$ cat src/rtl/mac_dot_ctrl.sv
// mac_dot_ctrl: drives one external mac instance through a signed dot product of len operand pairs
// and returns the final accumulator on a valid/ready result port. abort cancels from any state.
module mac_dot_ctrl #(
   parameter int DATA_W = 8,
   parameter int ACC_W  = 32,
   parameter int LEN_W  = 8
) (
   input  logic              clk,
   input  logic              rst_n,
   input  logic              start,
   input  logic [LEN_W-1:0]  len,
   input  logic              abort,
   output logic              busy,
   input  logic              op_valid,
   output logic              op_ready,
   input  logic [DATA_W-1:0] op_a,
   input  logic [DATA_W-1:0] op_b,
   output logic              mac_en,
   output logic              mac_clear,
   output logic [DATA_W-1:0] mac_a,
   output logic [DATA_W-1:0] mac_b,
   input  logic [ACC_W-1:0]  mac_acc,
   output logic              res_valid,
   input  logic              res_ready,
   output logic [ACC_W-1:0]  res_data,
   output logic [2:0]        state_dbg
);

   // Handshakes (op_*, res_*): a transfer happens on a rising edge where valid and ready are both
   // high; the sender holds payload stable until then. abort suppresses both readies/valids.

   typedef enum logic [2:0] {
      IDLE  = 3'd0,
      CLEAR = 3'd1,
      RUN   = 3'd2,
      DRAIN = 3'd3,
      DONE  = 3'd4
   } state_t;

   localparam logic [LEN_W-1:0] ONE = 1;

   state_t           state;
   state_t           state_nx;
   logic [LEN_W-1:0] len_q;
   logic [LEN_W-1:0] cnt_q;
   logic [LEN_W-1:0] cnt_inc;
   logic             load;
   logic             beat;
   logic             capture;

   assign cnt_inc   = cnt_q + ONE;
   assign state_dbg = state;

   always_ff @(posedge clk or negedge rst_n) begin
      if (!rst_n) begin
         state    <= IDLE;
         len_q    <= '0;
         cnt_q    <= '0;
         res_data <= '0;
      end else begin
         state <= state_nx;
         if (load) begin
            len_q <= len;
            cnt_q <= '0;
         end else if (beat) begin
            cnt_q <= cnt_inc;
         end
         if (capture) begin
            res_data <= mac_acc;
         end
      end
   end

   always_comb begin
      state_nx  = state;
      busy      = (state != IDLE);
      op_ready  = 1'b0;
      mac_en    = 1'b0;
      mac_clear = 1'b0;
      mac_a     = '0;
      mac_b     = '0;
      res_valid = 1'b0;
      load      = 1'b0;
      beat      = 1'b0;
      capture   = 1'b0;

      case (state)
         IDLE: begin
            if (start) begin
               load     = 1'b1;
               state_nx = CLEAR;
            end
         end
         CLEAR: begin
            mac_clear = 1'b1;
            state_nx  = (len_q != '0) ? RUN : DRAIN;
         end
         RUN: begin
            op_ready = 1'b1;
            if (op_valid) begin
               mac_en = 1'b1;
               mac_a  = op_a;
               mac_b  = op_b;
               beat   = 1'b1;
               if (cnt_inc == len_q) begin
                  state_nx = DRAIN;
               end
            end
         end
         DRAIN: begin
            // The final beat was added to mac_acc on the edge that entered DRAIN.
            capture  = 1'b1;
            state_nx = DONE;
         end
         DONE: begin
            res_valid = 1'b1;
            if (res_ready) begin
               state_nx = IDLE;
            end
         end
         default: state_nx = IDLE;
      endcase

      // abort wins over everything; the MAC is left as-is for the next CLEAR to wipe.
      if (abort) begin
         state_nx  = IDLE;
         op_ready  = 1'b0;
         mac_en    = 1'b0;
         mac_clear = 1'b0;
         mac_a     = '0;
         mac_b     = '0;
         res_valid = 1'b0;
         load      = 1'b0;
         beat      = 1'b0;
         capture   = 1'b0;
      end
   end

endmodule
$ cat config.mk
export PLATFORM = asap7
export DESIGN_NAME = mac_dot_ctrl
export DESIGN_NICKNAME = d
export VERILOG_FILES = /design/src/rtl/mac_dot_ctrl.sv
export SDC_FILE = /design/constraint.sdc
export NUM_CORES = 1
export LEC_CHECK = 0
export BUFFER_PORTS_ARGS = -buffer_cell BUFx2_ASAP7_75t_R
export CORE_ASPECT_RATIO = 1.4
export CORE_MARGIN = 1
export CORE_UTILIZATION = 50
export CORNER = BC
export DETAILED_ROUTE_END_ITERATION = 16
export PLACE_DENSITY = 0.89
export SETUP_SLACK_MARGIN = 15.0
export SLEW_MARGIN = 30
export SYNTH_ARGS = -nofsm -noshare
export SYNTH_HDL_FRONTEND = slang
export SYNTH_SLANG_ARGS = --single-unit
$ cat constraint.sdc
# times in ps, capacitances in fF
create_clock -name clk -period 360 [get_ports clk]
set_input_delay 72 -clock clk [delete_from_list [all_inputs] [get_ports clk]]
set_output_delay 72 -clock clk [all_outputs]
set_load 0.5 [all_outputs]
==> results.txt, run 1 <==
----------------------------------------------------
[Timing]
  Fmax ... 3.12 GHz
  Final setup violation count ... 0
  Final number of hold-violating endpoints ... 0
  Actual slew at the worst max-slew pin ... 157 ps
  Final min period ... 320 ps
  Setup total negative slack ... 0 ps
  Part of the cycle the worst path needs ... 0.890
  Number of pins exceeding their max-slew limit in the final report ... 0
  Unrepaired setup endpoints after global routing ... false
  Worst slew margin relative to its limit ... 0.509
  Worst setup skew after layout ... 4.12 ps

[Setup path]
  Data required, critical path ... 288 ps
  Top fanout value on the critical path ... 22
  Length in cells of the worst reg-to-reg path ... 5
  Crit Path Class ... flip-flop to output port
  Top delay family on crit path ... simple AND/OR/NAND/NOR gates
  Data arrival, critical path ... 248 ps
  Setup slack on the worst flop-to-flop path ... 131 ps
  Reg2Reg Capture Point ... cnt_q[1]
  Critical-path top delay cell ... DFFASRHQNx1
  Buffers & Inverters on Critical Path ... 2
  Kind of capture point of the worst setup path ... output port
  Reg-to-reg critical path startpoint ... state_dbg[1]
  Critical Path, Cell by Cell ... OR4x1 -> INVx2 -> AND2x2 -> BUFx2
  Biggest cell delay along the critical path ... 68 ps
  Kind of launch point of the worst setup path ... flip-flop

[Logic synthesis]
  Most frequently used flop master after synthesis ... DFFASRHQNx1
  Post-synthesis instance total ... 286
  Most frequent cell after synthesis ... DFFASRHQNx1
  Fraction of the yosys area taken by sequential cells ... 0.487
  Top cells by area, synth ... DFFASRHQNx1, AO21x1, NOR2x1
  Unique masters post-synth ... 33
  Yosys synthesis warning count ... 1
  Top cell type by total area after synthesis ... DFFASRHQNx1
  Mapped Avg Cell Area ... 0.139 um2
  Proportion of register bits with asynchronous set or reset after synthesis ... 1.00
  Post-synth design cell area ... 39.7 um2
  Area share of the leading cell type in the synthesized netlist ... 0.487
  Flip-flop and latch count after synthesis ... 51
  Most frequent cells after synthesis ... DFFASRHQNx1, INVx1, AO21x1

[Placement]
  Port Buf Inserts ... 117
  Detailed-placement wirelength estimate ... 643 um
  Instance area at placement ... 51.4 um2
  Post-Place Cells ... 514
  GPL Wtd Cong ... 0.535

[Pwr]
  NetSw ... 291 uW
  Switching Fraction ... 0.332
  Peak VDD IR ... 3.70 mV
  Int Pwr ... 584 uW
  Leakage dissipation ... 0.0252 uW
  Power density cells ... 16800 nW/um2
  Proportion of power drawn by flip-flops and latches ... 0.479
  Proportion of power drawn by combinational gates ... 0.416
  Fraction of power consumed by the clock network ... 0.105

[Die]
  DIE AREA ... 120 um2
  Starting density of the core ... 0.516
  Die extent in x ... 9.53 um
  Height of the die ... 12.5 um
  Row count ... 38
  Top-level I/O count ... 118
  Core Area ... 77.0 um2

[Clock tree]
  Clk pin slew, worst setup/hold paths ... 32 ps
  Post-CTS Hold Buffers ... 0
  CTS root buf ... BUFx2
  Post-cts gate resize count ... 0
  Worst-Skew Late Latency ... 42 ps
  Clock H-tree levels ... 2
  TritonCTS Sinks ... 51
  Clock tree from TritonCTS ... built
  TritonCTS buffer count ... 5
  Buffer levels on the longest clock path ... 2
  Setup Fix Bufs, Post-CTS ... 0

[GRT]
  Wire length of the first global-routing pass ... 1.28 mm
  Largest net degree at the start of global routing ... 52
  Number of global-route vias before repair ... 2893
  Gr usage total ... 0.0812
  Total congestion overflow ... 0

[Finish]
  Fraction of layout cells with a size suffix above 1 ... 0.410
  Design Area, Final ... 52.0 um2
  Layout overhead on the synthesized area ... 30.9%
  Number of diodes added for antenna fixing ... 0
  Number of nets in the layout ... 507
  Non-filler cells in the finished layout ... 522

[Min path]
  Worst hold stages ... 2
  Hold endpoint ... res_data[25]
  HP Class ... input port to flip-flop
  Min-delay src ... mac_acc[25]

[Run status]
  Status ... finished, final reports clean

[Routing]
  First-iteration detailed-routing DRC count ... 39
  Routed wire length ... 779 um
  Drt via density ... 5.55
  Detailed-routing iteration count for the pre-antenna-repair pass ... 2
  Antenna viol nets, final ... 0
  WL per Instance ... 1.49 um
  Routed via count ... 2898
  DRC errors left ... 0

[Flow run]
  Maxcap violations ... 0

----------------------------------------------------
-- layout by cell type, fill, tap and decap left out, drive strengths merged, types with 6 or more instances in the layout --
cell / count
BUF: 124
INV: 53
DFFASRHQN: 51
TIEHI: 51
AO21: 38
NOR2: 35
AND2: 22
NAND2: 13
OA21: 9
XNOR2: 9
AND3: 6
-- worst max-delay path by stage --
| stage | start | to | slack [ps] | cells past startpoint |
|---|---|---|---|---|
| 2_1_floorplan | op_valid | mac_a[0] | 113 | 6 |
| 3_3_place_gp | op_valid | mac_b[3] | 73 | 6 |
| 3_5_place_dp | op_valid | mac_b[0] | 69 | 6 |
| 4_1_cts | state_dbg[1] | mac_b[6] | 41 | 4 |
| 5_1_grt | state_dbg[1] | mac_b[0] | 29 | 4 |
| 6_report | state_dbg[1] | mac_b[0] | 40 | 4 |
-- power groups by stage --
stage               registers (uW)  clock network [uW]  logic, uW
floorplan                      404                   0        270
global placement               423                   0        359
CTS                            419                94.0        367
finish                         419                91.8        364
detailed placement             426                   0        365
global route                   426                98.9        385
-- final cells by class --
class                      instances  area [um2]
clock buffer                       6       0.437
timing repair buffer             118        8.68
sequential                        51        19.3
fill                             420        25.0
inverter                          51        2.26
multi-input combinational        167        16.7
tap                               76        2.22
tie                               51        2.23
clock inverter                     2       0.146
-- registers in the layout, summed over array words and instances (netlist names) --
signal and flops:
res_data 32, cnt_q 8, len_q 8, state_dbg 3
-- per-stage QoR --
stage	total power [uW]	hold slack, ps	setup WS [ps]	utilization
4_1_cts	880	37.9	41.4	0.675
6_report	875	38.9	39.7	0.675
5_1_grt	909	35.3	28.9	0.675
3_3_place_gp	782	47.2	72.6	0.668
3_5_place_dp	791	47.7	69.4	0.668
2_1_floorplan	674	45.4	113	-
-- per-layer routing --
metal / up-vias / GRT usage / wire length, um
M2: 1467 / 0.154 / 241
M3: 214 / 0.166 / 378
M7: - / 0 / 0
M1: 1162 / - / -
M5: 0 / 0.0397 / 53
M6: 0 / 0 / 0
M4: 55 / 0.0401 / 107
-- kinds of logic (layout without fill, tap and decap cells) --
kind of cell    count (synthesis)  after routing  share of synthesized area
xor+xnor                       11             11                     0.0448
simple gates                   94             94                      0.219
other cells                     1             51                    0.00110
compound gates                 62             62                      0.157
buf+inv                        67            177                     0.0921
flops                          51             51                      0.487
Power figures use the tool's default switching activity.
==> run 2, diff against run 1 <==
--- a/config.mk
+++ b/config.mk
@@ -5,13 +5,15 @@
 export SDC_FILE = /design/constraint.sdc
 export NUM_CORES = 1
 export LEC_CHECK = 0
-export BUFFER_PORTS_ARGS = -buffer_cell BUFx2_ASAP7_75t_R
+export CELL_PAD_IN_SITES_DETAIL_PLACEMENT = 1
+export CELL_PAD_IN_SITES_GLOBAL_PLACEMENT = 1
 export CORE_ASPECT_RATIO = 1.4
 export CORE_MARGIN = 1
 export CORE_UTILIZATION = 50
 export CORNER = BC
 export DETAILED_ROUTE_END_ITERATION = 16
-export PLACE_DENSITY = 0.89
+export DONT_BUFFER_PORTS = 1
+export PLACE_DENSITY = 0.92
 export SETUP_SLACK_MARGIN = 15.0
 export SLEW_MARGIN = 30
 export SYNTH_ARGS = -nofsm -noshare
==> results.txt, run 2 (synthesis results as in run 1) <==
----------------------------------------------------
[Flow run]
  Maxcap violations ... 0

[Die]
  Height of the die ... 12.5 um
  DIE AREA ... 120 um2
  Row count ... 38
  Die extent in x ... 9.53 um
  Starting density of the core ... 0.516
  Top-level I/O count ... 118
  Core Area ... 77.0 um2

[Clock tree]
  Post-CTS Hold Buffers ... 0
  Clock H-tree levels ... 2
  Buffer levels on the longest clock path ... 2
  Worst-Skew Late Latency ... 44 ps
  Post-cts gate resize count ... 0
  Clk pin slew, worst setup/hold paths ... 35 ps
  CTS root buf ... BUFx2
  Setup Fix Bufs, Post-CTS ... 0
  TritonCTS buffer count ... 5
  Clock tree from TritonCTS ... built
  TritonCTS Sinks ... 51

[Finish]
  Layout overhead on the synthesized area ... 9.29%
  Commonest non-fill, non-tap cells in the layout ... DFFASRHQNx1, TIEHIx1, INVx1
  Registers with the highest flip-flop counts ... res_data: 32 flops, cnt_q: 8 flops, len_q: 8 flops
  Register with the most flip-flops ... res_data
  Design Area, Final ... 43.4 um2
  Number of flip-flops in the largest register ... 32
  End-of-flow core utilization ... 0.564
  Number of nets in the layout ... 390
  Non-filler cells in the finished layout ... 404
  Number of diodes added for antenna fixing ... 0
  Fraction of layout cells with a size suffix above 1 ... 0.198

[Timing]
  Part of the cycle the worst path needs ... 0.860
  Actual slew at the worst max-slew pin ... 113 ps
  Number of pins exceeding their max-slew limit in the final report ... 0
  Worst setup skew after layout ... 5.96 ps
  Final number of hold-violating endpoints ... 0
  Final setup violation count ... 0
  Setup total negative slack ... 0 ps
  Unrepaired setup endpoints after global routing ... false
  Fmax ... 3.23 GHz
  Hold slack final ... 6.95 ps
  Worst slew margin relative to its limit ... 0.647
  Final min period ... 310 ps

[Setup path]
  Kind of capture point of the worst setup path ... output port
  Crit Path Class ... flip-flop to output port
  Biggest cell delay along the critical path ... 59 ps
  Setup slack on the worst flop-to-flop path ... 125 ps
  Length in cells of the worst reg-to-reg path ... 6
  Data arrival, critical path ... 238 ps
  Data required, critical path ... 288 ps
  Reg2Reg Capture Point ... cnt_q[1]
  Critical Path, Cell by Cell ... NAND2x1 -> OR4x1 -> INVx2 -> AND2x2
  Kind of launch point of the worst setup path ... flip-flop
  Reg-to-reg critical path startpoint ... state_dbg[0]
  Top fanout value on the critical path ... 22
  Critical-path top delay cell ... DFFASRHQNx1

[Routing]
  Wire length on M4 ... 96 um
  Drt via density ... 6.25
  Detailed-routing iteration count for the pre-antenna-repair pass ... 3
  DRC errors left ... 0
  Routed length on M2 ... 245 um
  Routed wire length ... 822 um
  Routed via count ... 2523
  Wire length on M3 ... 410 um
  WL per Instance ... 2.03 um
  Antenna viol nets, final ... 0
  First-iteration detailed-routing DRC count ... 26

[GRT]
  Number of global-route vias before repair ... 2603
  Largest net degree at the start of global routing ... 52
  Gr usage total ... 0.0854
  Total congestion overflow ... 0
  Wire length of the first global-routing pass ... 1.30 mm

[Placement]
  Post-Place Cells ... 397
  Detailed-placement wirelength estimate ... 653 um
  Instance area at placement ... 42.9 um2
  Port Buf Inserts ... 0
  GPL Wtd Cong ... 0.522

[Pwr]
  Peak VDD IR ... 4.14 mV
  Power density cells ... 17900 nW/um2
  Leakage dissipation ... 0.0195 uW

[Run status]
  Status ... finished, final reports clean

[Min path]
  HP Class ... input port to async pin

----------------------------------------------------
-- run 2: changes by cell type in the layout (fill, tap and decap cells not counted) --
cell | before | now
INVx4 | 0 | 1
INVx3 | 2 | 1
BUFx2 | 123 | 5
-- run 2: worst max-delay path: cells and delay by family (launching register included) --
family | cells | cell delay, ps
simple gates | 3 | 90
flops | 1 | 59
buf+inv | 1 | 39
-- run 2: layout make-up --
| cell class | instances | area, um2 |
|---|---|---|
| fill | 551 | 33.6 |
| sequential | 51 | 19.3 |
| multi-input combinational | 167 | 16.7 |
| inverter | 51 | 2.26 |
| tie | 51 | 2.23 |
| tap | 76 | 2.22 |
| clock buffer | 5 | 0.365 |
| clock inverter | 2 | 0.160 |
| timing repair buffer | 1 | 0.146 |
-- run 2: worst max path at each step --
stage	start	to	slack (ps)	cells after the start
after CTS	state_dbg[0]	mac_b[6]	51	4
after detailed placement	op_valid	mac_b[6]	97	4
after global placement	op_valid	mac_a[2]	98	4
after floorplan	op_valid	mac_a[0]	113	6
after global routing	state_dbg[0]	mac_b[6]	41	4
final	state_dbg[0]	mac_b[6]	50	4
-- run 2: routing by layer --
layer	vias up	GRT usage	share of wire
M6	0	0	0
M4	67	0.0394	0.12
M2	1330	0.162	0.30
M5	0	0.0500	0.084
M1	927	-	-
M3	199	0.170	0.50
M7	-	0	0
-- run 2: power breakdown --
part	internal [uW]	switching (uW)
logic	155	113
clock network	22.6	66.9
registers	331	89.7
-- run 2: metrics by stage --
| stage | worst slack [ps] | total power [uW] |
|---|---|---|
| after detailed placement | 96.8 | 699 |
| final | 50.2 | 779 |
| after global routing | 41.4 | 811 |
| after floorplan | 113 | 674 |
| after global placement | 98.3 | 687 |
| after CTS | 51.3 | 786 |
==> run 3, diff against run 2 <==
--- a/config.mk
+++ b/config.mk
@@ -11,6 +11,7 @@
 export CORE_MARGIN = 1
 export CORE_UTILIZATION = 50
 export CORNER = BC
+export CTS_BUF_LIST = BUFx8_ASAP7_75t_R BUFx16f_ASAP7_75t_R
 export DETAILED_ROUTE_END_ITERATION = 16
 export DONT_BUFFER_PORTS = 1
 export PLACE_DENSITY = 0.92
==> results.txt, run 3 (synthesis results as in run 1) <==
----------------------------------------------------
[Setup path]
  Reg-to-reg critical path startpoint ... state_dbg[2]
  Kind of capture point of the worst setup path ... output port
  Kind of launch point of the worst setup path ... flip-flop
  Top fanout value on the critical path ... 22
  Critical-path top delay cell ... DFFASRHQNx1
  Crit Path Class ... flip-flop to output port
  Biggest cell delay along the critical path ... 56 ps
  Reg2Reg Capture Point ... cnt_q[1]
  Data arrival, critical path ... 227 ps
  Setup slack on the worst flop-to-flop path ... 130 ps
  Critical Path, Cell by Cell ... NAND2x1 -> OR4x1 -> INVx2 -> AND2x2
  Buffers & Inverters on Critical Path ... 1
  Data required, critical path ... 288 ps
  Top delay family on crit path ... simple AND/OR/NAND/NOR gates
  Length in cells of the worst reg-to-reg path ... 6

[Die]
  Die extent in x ... 9.53 um
  Starting density of the core ... 0.516
  Top-level I/O count ... 118
  Height of the die ... 12.5 um
  Row count ... 38
  DIE AREA ... 120 um2
  Core Area ... 77.0 um2

[Finish]
  Commonest non-fill, non-tap cells in the layout ... DFFASRHQNx1, TIEHIx1, INVx1
  Register with the most flip-flops ... res_data
  Number of nets in the layout ... 390
  Non-filler cells in the finished layout ... 404
  Design Area, Final ... 43.9 um2
  Number of flip-flops in the largest register ... 32
  Registers with the highest flip-flop counts ... res_data: 32 flops, cnt_q: 8 flops, len_q: 8 flops
  Fraction of layout cells with a size suffix above 1 ... 0.198
  Layout overhead on the synthesized area ... 10.6%
  Number of diodes added for antenna fixing ... 0

[Routing]
  WL per Instance ... 2.03 um
  Routed via count ... 2505
  Wire length on M3 ... 413 um
  First-iteration detailed-routing DRC count ... 36
  Routed wire length ... 822 um
  Routed length on M2 ... 241 um
  Antenna viol nets, final ... 0
  Drt via density ... 6.20
  Detailed-routing iteration count for the pre-antenna-repair pass ... 3
  Wire length on M4 ... 98 um
  DRC errors left ... 0

[Clock tree]
  TritonCTS Sinks ... 51
  TritonCTS buffer count ... 5
  Post-cts gate resize count ... 0
  Setup Fix Bufs, Post-CTS ... 0
  Clk pin slew, worst setup/hold paths ... 15 ps
  Worst-Skew Late Latency ... 38 ps
  Clock H-tree levels ... 2
  Buffer levels on the longest clock path ... 2
  Post-CTS Hold Buffers ... 0
  Clock tree from TritonCTS ... built
  CTS root buf ... BUFx8

[Flow run]
  Maxcap violations ... 0

[GRT]
  Total congestion overflow ... 0
  Number of global-route vias before repair ... 2618
  Wire length of the first global-routing pass ... 1.30 mm
  Largest net degree at the start of global routing ... 52
  Gr usage total ... 0.0853

[Placement]
  Post-Place Cells ... 397
  Detailed-placement wirelength estimate ... 653 um
  Port Buf Inserts ... 0
  Instance area at placement ... 42.9 um2
  GPL Wtd Cong ... 0.522

[Timing]
  Fmax ... 3.34 GHz
  Worst slew margin relative to its limit ... 0.647
  Actual slew at the worst max-slew pin ... 113 ps
  Unrepaired setup endpoints after global routing ... false
  Setup total negative slack ... 0 ps
  Final min period ... 299 ps
  Part of the cycle the worst path needs ... 0.831
  Final setup violation count ... 0
  Final number of hold-violating endpoints ... 0
  Worst setup skew after layout ... 2.06 ps
  Number of pins exceeding their max-slew limit in the final report ... 0

[Pwr]
  Peak VDD IR ... 4.25 mV
  Power density cells ... 18800 nW/um2
  Leakage dissipation ... 0.0200 uW

[Min path]
  HP Class ... input port to async pin

[Run status]
  Status ... finished, final reports clean

----------------------------------------------------
[run 3: cell types whose count changed in the layout (fill, tap and decap cells not counted)]
cell / delta
BUFx8: +5
BUFx2: -5
[run 3: cell type report]
class	instances	area, um2
clock buffers	5	0.875
clock inverters	2	0.160
fillers	548	33.1
inverters	51	2.26
multi-input cells	167	16.7
flip-flops and latches	51	19.3
well taps	76	2.22
tie cells	51	2.23
repair buffers	1	0.146
[run 3: power breakdown]
part	internal [uW]	leakage, uW	switching [uW]
Combinational	155	0.0131	114
Sequential	333	0.00601	89.7
Clock	66.4	0.000875	69.2
Total	555	0.0200	273
[run 3: worst register-to-register path: stages, from the launching register on]
cell and delay, ps:
DFFASRHQNx1 56, NAND2x1 14, OR4x1 52, INVx2 41, AND2x2 28, OR3x1 12
AND2x2 14
[run 3: worst max-delay path by stage]
stage,startpoint,slack (ps),cells past startpoint,end
final,state_dbg[2],61,4,mac_b[6]
after detailed placement,op_valid,97,4,mac_b[6]
after global placement,op_valid,98,4,mac_a[2]
after floorplan,op_valid,113,6,mac_a[0]
after global routing,state_dbg[2],53,4,mac_b[6]
after CTS,state_dbg[2],62,4,mac_b[6]
[run 3: stage by stage]
step           total power [uW]  utilization  setup WS, ps  hold WS (ps)
6_report                    828        0.570          61.0          14.1
5_1_grt                     859        0.570          53.5          12.7
4_1_cts                     834        0.570          61.8          15.2
3_5_place_dp                699        0.557          96.8          48.2
3_3_place_gp                687        0.557          98.3          46.8
2_1_floorplan               674            -           113          45.4
[run 3: layer usage]
metal,global-route usage,vias up,part of all wire
M1,-,928,-
M2,0.162,1309,0.29
M3,0.170,202,0.50
M4,0.0405,66,0.12
M5,0.0479,0,0.083
M6,0,0,0
M7,0,-,0
